File: src/rtl/md5_pkg.sv
// Shared constants and FSM encoding for the MD5 message padder.
package md5_pkg;

  localparam int MD5_BLOCK_BYTES = 64;
  localparam int MD5_LEN_OFFSET  = 56;
  localparam logic [7:0] MD5_PAD_BYTE = 8'h80;

  typedef enum logic [1:0] {
    FILL,
    PAD,
    LENBLK,
    EMIT
  } md5_state_e;

endpackage

File: src/rtl/md5_block_padder.sv
// Byte-stream to padded 512-bit block converter feeding the MD5 core.
// One block buffered; the producer stalls while it waits for the core.
module md5_block_padder
  import md5_pkg::*;
#(
  parameter int LEN_W = 64
) (
  input  logic         clk,
  input  logic         reset,
  input  logic [7:0]   in_data,
  input  logic         in_valid,
  input  logic         in_last,
  input  logic         in_zero,
  output logic         in_ready,
  output logic [511:0] blk_data,
  output logic         blk_valid,
  output logic         blk_first,
  output logic         blk_last,
  input  logic         blk_ready
);

  localparam int CNT_W = LEN_W - 3;

  md5_state_e r_state, w_state;

  logic [511:0]     r_buf, w_buf;
  logic [6:0]       r_idx, w_idx;
  logic [CNT_W-1:0] r_cnt, w_cnt;
  logic             r_first_pend, w_first_pend;
  logic             r_blk_first, w_blk_first;
  logic             r_blk_last, w_blk_last;
  logic             r_done, w_done;
  logic             r_owe80, w_owe80;

  logic [LEN_W-1:0] w_bits;
  logic [63:0]      w_len;

  assign w_bits = {r_cnt, 3'b000};

  if (LEN_W >= 64) begin : g_trunc
    assign w_len = w_bits[63:0];
  end else begin : g_ext
    assign w_len = {{(64-LEN_W){1'b0}}, w_bits};
  end

  function automatic logic [511:0] put_byte(
    input logic [511:0] b,
    input logic [5:0]   idx,
    input logic [7:0]   v
  );
    logic [511:0] r;
    r = b;
    r[{idx, 3'b000} +: 8] = v;
    return r;
  endfunction

  function automatic logic [511:0] put_len(
    input logic [511:0] b,
    input logic [63:0]  len
  );
    logic [511:0] r;
    r = b;
    r[MD5_LEN_OFFSET*8 +: 64] = len;
    return r;
  endfunction

  always_ff @(posedge clk) begin
    if (reset) begin
      r_state <= FILL;
    end else begin
      r_state <= w_state;
    end
  end

  always_ff @(posedge clk) begin
    if (reset) begin
      r_buf        <= '0;
      r_idx        <= '0;
      r_cnt        <= '0;
      r_first_pend <= 1'b1;
      r_blk_first  <= 1'b0;
      r_blk_last   <= 1'b0;
      r_done       <= 1'b0;
      r_owe80      <= 1'b0;
    end else begin
      r_buf        <= w_buf;
      r_idx        <= w_idx;
      r_cnt        <= w_cnt;
      r_first_pend <= w_first_pend;
      r_blk_first  <= w_blk_first;
      r_blk_last   <= w_blk_last;
      r_done       <= w_done;
      r_owe80      <= w_owe80;
    end
  end

  always_comb begin
    w_state      = r_state;
    w_buf        = r_buf;
    w_idx        = r_idx;
    w_cnt        = r_cnt;
    w_first_pend = r_first_pend;
    w_blk_first  = r_blk_first;
    w_blk_last   = r_blk_last;
    w_done       = r_done;
    w_owe80      = r_owe80;
    unique case (r_state)
      FILL: begin
        if (in_valid) begin
          if (!in_zero) begin
            w_buf = put_byte(r_buf, r_idx[5:0], in_data);
            w_idx = r_idx + 7'd1;
            w_cnt = r_cnt + CNT_W'(1);
          end
          if (in_last) begin
            w_state = PAD;
            w_done  = 1'b1;
          end else if (!in_zero &&
                       r_idx == 7'(MD5_BLOCK_BYTES-1)) begin
            w_state     = EMIT;
            w_blk_first = r_first_pend;
            w_blk_last  = 1'b0;
          end
        end
      end
      PAD: begin
        w_state     = EMIT;
        w_blk_first = r_first_pend;
        w_blk_last  = 1'b0;
        // idx==64: the marker moves into the length-only block
        if (r_idx[6]) begin
          w_owe80 = 1'b1;
        end else begin
          w_owe80 = 1'b0;
          w_buf   = put_byte(r_buf, r_idx[5:0], MD5_PAD_BYTE);
          if (r_idx <= 7'(MD5_LEN_OFFSET-1)) begin
            w_buf      = put_len(w_buf, w_len);
            w_blk_last = 1'b1;
          end
        end
      end
      LENBLK: begin
        w_buf = r_owe80 ?
          put_byte(r_buf, 6'd0, MD5_PAD_BYTE) : r_buf;
        w_buf       = put_len(w_buf, w_len);
        w_owe80     = 1'b0;
        w_blk_first = r_first_pend;
        w_blk_last  = 1'b1;
        w_state     = EMIT;
      end
      EMIT: begin
        if (blk_ready) begin
          w_buf        = '0;
          w_idx        = '0;
          w_first_pend = 1'b0;
          if (r_blk_last) begin
            w_cnt        = '0;
            w_first_pend = 1'b1;
            w_done       = 1'b0;
            w_state      = FILL;
          end else if (r_done) begin
            w_state = LENBLK;
          end else begin
            w_state = FILL;
          end
        end
      end
      default: w_state = FILL;
    endcase
  end

  assign in_ready  = ~reset & (r_state == FILL);
  assign blk_valid = ~reset & (r_state == EMIT);
  assign blk_first = blk_valid & r_blk_first;
  assign blk_last  = blk_valid & r_blk_last;
  assign blk_data  = reset ? '0 : r_buf;

endmodule

File: config.mk
export PLATFORM = asap7
export DESIGN_NAME = md5_block_padder
export DESIGN_NICKNAME = d
export VERILOG_FILES = /design/src/rtl/md5_pkg.sv /design/src/rtl/md5_block_padder.sv
export SDC_FILE = /design/constraint.sdc
export NUM_CORES = 2
export LEC_CHECK = 0
export ABC_AREA = 1
export BUFFER_PORTS_ARGS = -buffer_cell BUFx3_ASAP7_75t_R
export CAP_MARGIN = 20
export CORE_UTILIZATION = 53
export CORNER = TC
export DETAILED_ROUTE_END_ITERATION = 10
export GPL_ROUTABILITY_DRIVEN = 0
export PLACE_DENSITY = 0.9
export SKIP_LAST_GASP = 1
export SLEW_MARGIN = 20
export SYNTH_ARGS = -nofsm -noshare
export SYNTH_HDL_FRONTEND = slang
export SYNTH_SLANG_ARGS = --single-unit
File: constraint.sdc
# times in ps, capacitances in fF
create_clock -name clk -period 311 [get_ports clk]
set_input_delay 62.2 -clock clk [delete_from_list [all_inputs] [get_ports clk]]
set_output_delay 62.2 -clock clk [all_outputs]
set_load 0.5 [all_outputs]
File: asap7_excerpts/config.mk
# Excerpt of asap7/config.mk
# A value set with ?= is a default, which the design's own settings replace.
export DONT_USE_CELLS          = *x1p*_ASAP7* *xp*_ASAP7*
export DONT_USE_CELLS          += SDF* ICG*
export IO_PLACER_H             ?= M4
export IO_PLACER_V             ?= M5
export MIN_ROUTING_LAYER       ?= M2
export MIN_CLK_ROUTING_LAYER   ?= M4
export MAX_ROUTING_LAYER       ?= M7
File: asap7_excerpts/tech.lef
# Excerpt of asap7/lef/asap7_tech_1x_201209.lef
LAYER M1
  TYPE ROUTING ;
  DIRECTION VERTICAL ;
  PITCH 0.036 ;
  WIDTH 0.018 ;
END M1
LAYER M2
  TYPE ROUTING ;
  DIRECTION HORIZONTAL ;
  WIDTH 0.018 ;
  PITCH 0.045 0.036 ;
END M2
LAYER M3
  TYPE ROUTING ;
  DIRECTION VERTICAL ;
  PITCH 0.036 ;
  WIDTH 0.018 ;
END M3
LAYER M4
  TYPE ROUTING ;
  DIRECTION HORIZONTAL ;
  PITCH 0.048 ;
  WIDTH 0.024 ;
END M4
LAYER M5
  TYPE ROUTING ;
  DIRECTION VERTICAL ;
  PITCH 0.048 ;
  WIDTH 0.024 ;
END M5
LAYER M6
  TYPE ROUTING ;
  DIRECTION HORIZONTAL ;
  PITCH 0.064 ;
  WIDTH 0.032 ;
END M6
LAYER M7
  TYPE ROUTING ;
  DIRECTION VERTICAL ;
  PITCH 0.064 ;
  WIDTH 0.032 ;
  TYPE ROUTING ;
  DIRECTION VERTICAL ;
END M7
# Excerpt of asap7/lef/asap7sc7p5t_28_R_1x_220121a.lef
SITE asap7sc7p5t
  CLASS CORE ;
  SIZE 0.054 BY 0.270 ;
END asap7sc7p5t
File: asap7_excerpts/setRC.tcl
# Excerpt of asap7/setRC.tcl
# kohm/um and fF/um, for estimates until the routed wires are extracted.
set_layer_rc -layer M2 -resistance 4.62311E-02 -capacitance 1.84542E-01
set_layer_rc -layer M3 -resistance 3.63251E-02 -capacitance 1.53955E-01
set_layer_rc -layer M4 -resistance 2.03083E-02 -capacitance 1.89434E-01
set_layer_rc -layer M5 -resistance 1.93005E-02 -capacitance 1.71593E-01
set_layer_rc -layer M6 -resistance 1.18619E-02 -capacitance 1.76146E-01
set_layer_rc -layer M7 -resistance 1.25311E-02 -capacitance 1.47030E-01
set_wire_rc -signal -resistance 3.23151E-02 -capacitance 1.73323E-01
set_wire_rc -clock -resistance 5.13971E-02 -capacitance 1.44549E-01
File: asap7_excerpts/cells.lib
/* Parts of the Liberty data used for synthesis and timing (excerpt, values as in the source). It
   holds, for a selection of cell families, the type with the most total area after synthesis. It
   also covers part of the worst setup path after layout. Delay tables are given for some arcs of
   that path. The other tables are samples, cut to their first index points. All files have the
   units and conditions of the first. Other cells, attributes and tables are omitted. */
/* asap7/lib/NLDM/asap7sc7p5t_INVBUF_RVT_TT_nldm_220122.lib.gz */
library (asap7sc7p5t_INVBUF_RVT_TT_nldm_211120) {
  delay_model : table_lookup;
  capacitive_load_unit (1,ff);
  leakage_power_unit : "1pW";
  time_unit : "1ps";
  voltage_unit : "1V";
  nom_temperature : 25;
  nom_voltage : 0.7;
  operating_conditions (PVT_0P7V_25C) {
    process : 1;
    temperature : 25;
    voltage : 0.7;
  }
  lu_table_template (delay_template_7x7_x1) {
    variable_1 : input_net_transition;
    variable_2 : total_output_net_capacitance;
  }
  cell (BUFx3_ASAP7_75t_R) {
    area : 0.08748;
    pin (Y) {
      direction : output;
      function : "A";
      timing () {
        related_pin : "A";
        timing_sense : positive_unate;
        timing_type : combinational;
        cell_fall (delay_template_7x7_x1) {
          index_1 ("5, 10, 20, 40, 80, 160, 320");
          index_2 ("1.44, 2.88, 5.76, 11.52, 23.04, 46.08, 92.16");
          values ( \
            "16.6395, 18.8667, 22.6254, 29.2754, 41.9648, 67.0208, 116.975", \
            "18.3329, 20.5664, 24.3236, 30.9962, 43.6936, 68.7655, 118.733", \
            "22.0225, 24.2364, 27.9728, 34.4761, 47.1618, 72.2073, 122.171", \
            "28.2286, 30.5576, 34.4179, 41.1153, 53.6814, 78.6843, 128.637", \
            "36.802, 39.3076, 43.3931, 50.3196, 63.009, 88.0221, 137.98", \
            "48.5232, 51.374, 55.7983, 62.9923, 75.8811, 100.929, 150.946", \
            "64.3952, 67.6884, 72.6856, 80.5673, 93.6845, 118.575, 168.232" \
          );
        }
      }
    }
    pin (A) {
      direction : input;
      capacitance : 0.62959;
      rise_capacitance : 0.62959;
      fall_capacitance : 0.629566;
    }
  }
  cell (INVx1_ASAP7_75t_R) {
    area : 0.04374;
    pin (Y) {
      direction : output;
      function : "!A";
      timing () {
        related_pin : "A";
        timing_sense : negative_unate;
        timing_type : combinational;
        cell_rise (delay_template_7x7_x1) {
          index_1 ("5, 10, 20, 40, 80, 160, 320");
          index_2 ("0.72, 1.44, 2.88, 5.76, 11.52, 23.04, 46.08");
          values ( \
            "6.90715, 9.84125, 15.5755, 26.9756, 49.6911, 95.0852, 185.841", \
            "8.69936, 11.6159, 17.3129, 28.738, 51.4415, 96.774, 187.526", \
            "11.5932, 15.2686, 21.1646, 32.4575, 55.0418, 100.506, 191.151", \
            "15.6899, 20.6986, 28.2361, 39.9619, 62.513, 107.798, 198.791", \
            "21.0838, 28.1233, 38.7407, 54.3196, 77.9532, 123.03, 213.516", \
            "28.5652, 38.3047, 53.061, 74.7708, 106.1, 154.007, 243.749", \
            "38.8422, 52.0426, 72.259, 102.852, 146.785, 210.057, 305.864" \
          );
        }
      }
    }
    pin (A) {
      direction : input;
      capacitance : 0.619928;
      rise_capacitance : 0.619928;
      fall_capacitance : 0.619647;
    }
  }
}
/* asap7/lib/NLDM/asap7sc7p5t_SEQ_RVT_TT_nldm_220123.lib */
library (asap7sc7p5t_SEQ_RVT_TT_nldm_220123) {
  lu_table_template (delay_template_7x7) {
    variable_1 : input_net_transition;
    variable_2 : total_output_net_capacitance;
  }
  power_lut_template (passive_power_template_7x1) {
    variable_1 : input_transition_time;
  }
  cell (DFFHQNx1_ASAP7_75t_R) {
    area : 0.2916;
    leakage_power () {
      value : 229.737;
    }
    pin (QN) {
      direction : output;
      function : "IQN";
    }
    pin (CLK) {
      direction : input;
      capacitance : 0.474736;
      rise_capacitance : 0.474467;
      fall_capacitance : 0.474736;
      internal_power () {
        when : "(!D * !QN)";
        fall_power (passive_power_template_7x1) {
          index_1 ("5, 10, 20");
          values ( \
            "0.573837, 0.570405, 0.564506" \
          );
        }
      }
    }
    pin (D) {
      direction : input;
      capacitance : 0.558822;
      rise_capacitance : 0.558822;
      fall_capacitance : 0.555706;
    }
    ff (IQN,IQNN) {
      clocked_on : "CLK";
      next_state : "!D";
    }
  }
  cell (DFFHQNx2_ASAP7_75t_R) {
    area : 0.30618;
    pin (QN) {
      direction : output;
      function : "IQN";
      timing () {
        related_pin : "CLK";
        timing_sense : non_unate;
        timing_type : rising_edge;
        cell_fall (delay_template_7x7) {
          index_1 ("5, 10, 20, 40, 80, 160, 320");
          index_2 ("1.44, 2.88, 5.76, 11.52, 23.04, 46.08, 92.16");
          values ( \
            "56.9558, 62.9899, 72.3888, 86.116, 108.148, 147.468, 223.07", \
            "58.7106, 64.7409, 74.138, 87.8668, 109.908, 149.25, 224.819", \
            "62.0202, 68.0518, 77.445, 91.1746, 113.219, 152.559, 228.128", \
            "67.6857, 73.7106, 83.1076, 96.8401, 118.874, 158.205, 233.794", \
            "75.4957, 81.5261, 90.9239, 104.661, 126.75, 166.058, 241.624", \
            "85.8979, 91.923, 101.313, 115.049, 137.086, 176.45, 252.002", \
            "99.8237, 105.834, 115.222, 128.96, 151.034, 190.395, 266.077" \
          );
        }
      }
    }
    pin (CLK) {
      direction : input;
      capacitance : 0.474859;
      rise_capacitance : 0.474859;
      fall_capacitance : 0.474516;
    }
    pin (D) {
      direction : input;
      capacitance : 0.559029;
      rise_capacitance : 0.559029;
      fall_capacitance : 0.555874;
    }
    ff (IQN,IQNN) {
      clocked_on : "CLK";
      next_state : "!D";
    }
  }
}
/* asap7/lib/NLDM/asap7sc7p5t_SIMPLE_RVT_TT_nldm_211120.lib.gz */
library (asap7sc7p5t_SIMPLE_RVT_TT_nldm_211120) {
  power_lut_template (power_template_7x7_x1) {
    variable_1 : input_transition_time;
    variable_2 : total_output_net_capacitance;
  }
  cell (NAND2x1_ASAP7_75t_R) {
    area : 0.08748;
    leakage_power () {
      value : 91.2355;
    }
    pin (Y) {
      direction : output;
      function : "(!A) + (!B)";
    }
    pin (A) {
      direction : input;
      capacitance : 0.990183;
      rise_capacitance : 0.990183;
      fall_capacitance : 0.953971;
    }
    pin (B) {
      direction : input;
      capacitance : 0.990331;
      rise_capacitance : 0.988843;
      fall_capacitance : 0.990331;
    }
  }
  cell (NOR2x1_ASAP7_75t_R) {
    area : 0.08748;
    leakage_power () {
      value : 82.0628;
    }
    pin (Y) {
      direction : output;
      function : "(!A * !B)";
      internal_power () {
        related_pin : "B";
        rise_power (power_template_7x7_x1) {
          index_1 ("5, 10");
          index_2 ("0.72, 1.44, 2.88");
          values ( \
            "0.228081, 0.232551, 0.235763", \
            "0.22085, 0.227728, 0.229636" \
          );
        }
      }
    }
    pin (A) {
      direction : input;
      capacitance : 1.00136;
      rise_capacitance : 0.963743;
      fall_capacitance : 1.00136;
    }
    pin (B) {
      direction : input;
      capacitance : 1.01718;
      rise_capacitance : 1.01718;
      fall_capacitance : 1.01471;
    }
  }
}
# Use of the excerpt's cells after synthesis
[synth_cell_usage] cell_type="DFFHQNx1" count=587 area_um2=171.169
[synth_cell_usage] cell_type="NOR2x1" count=856 area_um2=74.883
[synth_cell_usage] cell_type="NAND2x1" count=507 area_um2=44.352
[synth_cell_usage] cell_type="INVx1" count=307 area_um2=13.428
[synth_cell_usage] cell_type="BUFx3" count=35 area_um2=3.062
[synth_cell_usage] cell_type="other types (33)" count=1840 area_um2=192.704
[synth_cell_usage] cell_type="total" count=4132 area_um2=499.598

# Slew, load and delay along the final worst setup path
# Extracted parasitics: loads include the wires, and delays are computed at the effective capacitance, not at the whole load.
[layout_path_start] path_type="register to register" launch_clock_arrival_ps=98.6
[layout_path_arcs] cell_type="DFFHQNx2" pins="CLK to QN" edges="rise to fall" wire_delay_in_ps=0.0 input_slew_ps=16.8 output_load_fF=4.46 arc_delay_ps=72.0
[layout_path_arcs] cell_type="BUFx3" pins="A to Y" edges="fall to fall" wire_delay_in_ps=0.2 input_slew_ps=37.5 output_load_fF=1.94 arc_delay_ps=28.2
[layout_path_arcs] cell_type="INVx1" pins="A to Y" edges="fall to rise" wire_delay_in_ps=0.2 input_slew_ps=10.2 output_load_fF=2.24 arc_delay_ps=14.7
[layout_path_arcs] cell_type="NAND2x1" pins="B to Y" edges="rise to fall" wire_delay_in_ps=0.2 input_slew_ps=22.9 output_load_fF=3.48 arc_delay_ps=20.2
[layout_path_arcs] cell_type="BUFx3" pins="A to Y" edges="fall to fall" wire_delay_in_ps=0.1 input_slew_ps=27.6 output_load_fF=3.52 arc_delay_ps=27.3
[layout_path_arcs] cell_type="BUFx10" pins="A to Y" edges="fall to fall" wire_delay_in_ps=0.6 input_slew_ps=13.6 output_load_fF=70.31 arc_delay_ps=28.9
[layout_path_arcs] cell_type="AOI21x1" pins="A1 to Y" edges="fall to rise" wire_delay_in_ps=54.1 input_slew_ps=175.8 output_load_fF=2.74 arc_delay_ps=44.2
[layout_path_arcs] cell_type="OA21x2" pins="B to Y" edges="rise to rise" wire_delay_in_ps=0.6 input_slew_ps=55.2 output_load_fF=0.63 arc_delay_ps=29.5
[layout_path_arcs] cell_type="AO21x1" pins="B to Y" edges="rise to rise" wire_delay_in_ps=0.0 input_slew_ps=9.7 output_load_fF=0.95 arc_delay_ps=16.4
[layout_path_arcs] cell_type="AND2x2" pins="B to Y" edges="rise to rise" wire_delay_in_ps=0.1 input_slew_ps=13.0 output_load_fF=0.92 arc_delay_ps=20.7
[layout_path_end] t_arrival_ps=457.0 t_required_ps=392.5 path_slack_ps=-64.5

==> impl_metrics.tcl <==
set metrics [dict create \
    areaGrowthSynthToFinish_pct 29.2 \
    synthCells 4132 \
    fillCellCount 3507 \
    hold_class "in -> reg" \
    outcome "complete, but fails checks" \
    synth-seq-area-share_pct 34.3 \
    max_slew_margin_pct 40.4 \
    ant_nets 0 \
    fin_skew_ps 13.7 \
    finalHoldViolCount 0 \
    dpl.hpwl_um 12900 \
    async_flop_share_pct 0 \
    grt_usage_pct 18.0 \
    wl_m2_um 4660 \
    core-area_um2 936 \
    clkTransAtPathRegs_ps 17 \
    p_per_area_mw_per_mm2 10100 \
    cts_root_buf "BUFx8" \
    wl_m4_um 3430 \
    p_sw_mw 2.26 \
    clockBufferDepth 3 \
    fin_area_um2 645 \
    finalSetupTns_ps -19250 \
    cts_buffers 35 \
    firstDrtPassIters 6 \
    synth_fp_nets 4146 \
    internal-power_mw 4.26 \
    synth.area.top_cells "DFFHQNx1, NOR2x1, NAND2x1" \
    final_nets 5154 \
    clk_latency_ps 103 \
    period_needed_ps 375 \
    cts.sinks 587 \
    grt_pass1_vias 39000 \
    drive_gt1_share_pct 34.7 \
    io_buffers 529 \
    drt_iter0_markers 1115 \
    drc 0 \
    max_slew.worst_pin.slew_ps 191 \
    die_area_mm2 0.00107 \
    criticalPathCategory "reg -> reg" \
    rrSetupSlack_ps -64 \
    p_total_mw 6.52 \
    num_rows 113 \
    place_area_um2 597 \
    m3_wirelength_um 8500 \
    synth_warnings 1 \
    drv_slew 0 \
    avgRoutedWirePerCell_um 3.31 \
    drt_wl_total_um 18100 \
    grt_max_degree 92 \
    synth_cell_types 38 \
    rsz0062_at_grt "true" \
    place_ws_ps -42.7 \
    comb_power_share_pct 34.7 \
    die_w_um 32.7 \
    ys.flop_type "DFFHQNx1" \
    synth_seq_cells 587 \
    start_util_pct 53.4 \
    finalCritPeriodShare_pct 121 \
    p_leak_nw 705 \
    grt_pass1_wl_um 23700 \
    synth_top_area_share_pct 34.3 \
    grt_overflow 0 \
    required_ps 393 \
    p_sw_share_pct 34.7 \
    ir_drop_mv 5.36 \
    setup_slack_ps -64.5 \
    final_util_pct 69.0 \
    p_clk_share_pct 27.7 \
    syn_area_per_cell_um2 0.121 \
    cp-start-kind "flip-flop" \
    max_freq_ghz 2.66 \
    yosys.area.top_type "DFFHQNx1" \
    avgViaCountPerCell 8.40 \
    crit_fanout 73 \
    die_h_um 32.7 \
    netlist_area_um2 500 \
    hold_depth 3 \
    antenna_cells 0 \
    drv_cap 0 \
    p_seq_share_pct 37.6 \
    route.vias.total 45700 \
    most-common-layout-cells "BUFx3, NOR2x1, DFFHQNx1, NAND2x1, OAI21x1" \
    design.portCount 530 \
    final_common_cell "BUFx3" \
    failed_checks "setup timing" \
    setup_violations 582 \
    cts_tree "built" \
    cp-end-kind "flip-flop" \
    worstRegToRegCells 9 \
    arrival_ps 457 \
    htree_levels 2 \
]
-- state kept, by name, indices dropped and copies added (netlist names) --
| register | flops |
|---|---|
| r_blk_first | 1 |
| r_blk_last | 1 |
| r_buf | 512 |
| r_cnt | 61 |
| r_done | 1 |
| r_first_pend | 1 |
| r_idx | 7 |
| r_owe80 | 1 |
| r_state | 2 |
-- power by group through the flow --
stage               clock (mW)  combinational, mW  sequential [mW]
finish                    1.80               2.26             2.45
global route              1.84               2.28             2.45
CTS                       1.77               1.96             2.45
detailed placement           0               1.76             2.53
global placement             0               1.74             2.53
floorplan                    0               1.26             2.52
-- per-stage QoR --
step | hold slack, ps | cells
2_1_floorplan | 53.4 | 4132
3_3_place_gp | 54.9 | 5245
3_5_place_dp | 56.4 | 5245
4_1_cts | 3.17 | 5377
5_1_grt | 8.38 | 5447
6_report | 11.3 | 5447
-- area by class of cell --
type | count | area, um2 | area share [%]
repair inverters | 1 | 0.117 | 0.0181
repair buffers | 1210 | 125 | 19.3
multi-input cells | 2984 | 310 | 48.1
clock inverters | 12 | 1.92 | 0.298
well taps | 283 | 8.25 | 1.28
clock buffers | 49 | 13.2 | 2.04
flip-flops and latches | 587 | 171 | 26.5
inverters | 321 | 15.7 | 2.43
-- critical path: stages (launching register included) --
cell and delay [ps]:
DFFHQNx2 72, BUFx3 28, INVx1 15, NAND2x1 20
BUFx3 27, BUFx10 29, AOI21x1 44, OA21x2 30
AO21x1 16, AND2x2 21
-- metal layers --
metal	global-route usage, %	part of all wire [%]	vias up
M1	-	-	15500
M2	36.3	26	23600
M3	36.4	47	5353
M4	8.67	19	1183
M5	6.84	7.5	73
M6	0.127	0.45	10
M7	0	0.13	-
-- what timing repair did --
item / 4_1_cts / 5_1_grt
hold buffers: 2 / 0
gates cloned: 9 / 7
setup endpoints to repair: 574 / 583
setup buffers: 62 / 73
endpoints found under the hold margin: 2 / 0
gates resized for setup: 133 / 301
pin swaps: 58 / 176
-- cells in the mapped netlist, types with 6 or more instances --
master and n:
NOR2x1 856, DFFHQNx1 587, NAND2x1 507, OAI21x1 375, INVx1 307, AO21x1 237
AOI21x1 225, BUFx2 196, OR3x1 183, AND3x1 135, OA21x2 91, AND2x2 84
AO22x1 59, AOI22x1 45, NAND3x1 42, BUFx3 35, OAI22x1 32, NAND2x2 21
OR4x1 20, NOR3x1 17, AND4x1 15, INVx2 11, NOR2x2 8, XOR2x2 8
BUFx6f 6, OA211x2 6
-- final timing paths --
kind / from / endpoint
max: r_state[0]$_SDFFE_PP0P_ / r_buf[407]$_SDFFE_PP0P_
min: in_data[1] / r_buf[497]$_SDFFE_PP0P_
max reg2reg: r_state[0]$_SDFFE_PP0P_ / r_buf[407]$_SDFFE_PP0P_
min reg2reg: r_buf[71]$_SDFFE_PP0P_ / r_buf[71]$_SDFFE_PP0P_
-- cell families after synthesis --
logic type / share of synthesized area, %
compound gates: 24.1
xor+xnor: 0.289
buf+inv: 6.72
flops: 34.3
simple gates: 34.6
Note: power is estimated with default switching activity, not from simulation.
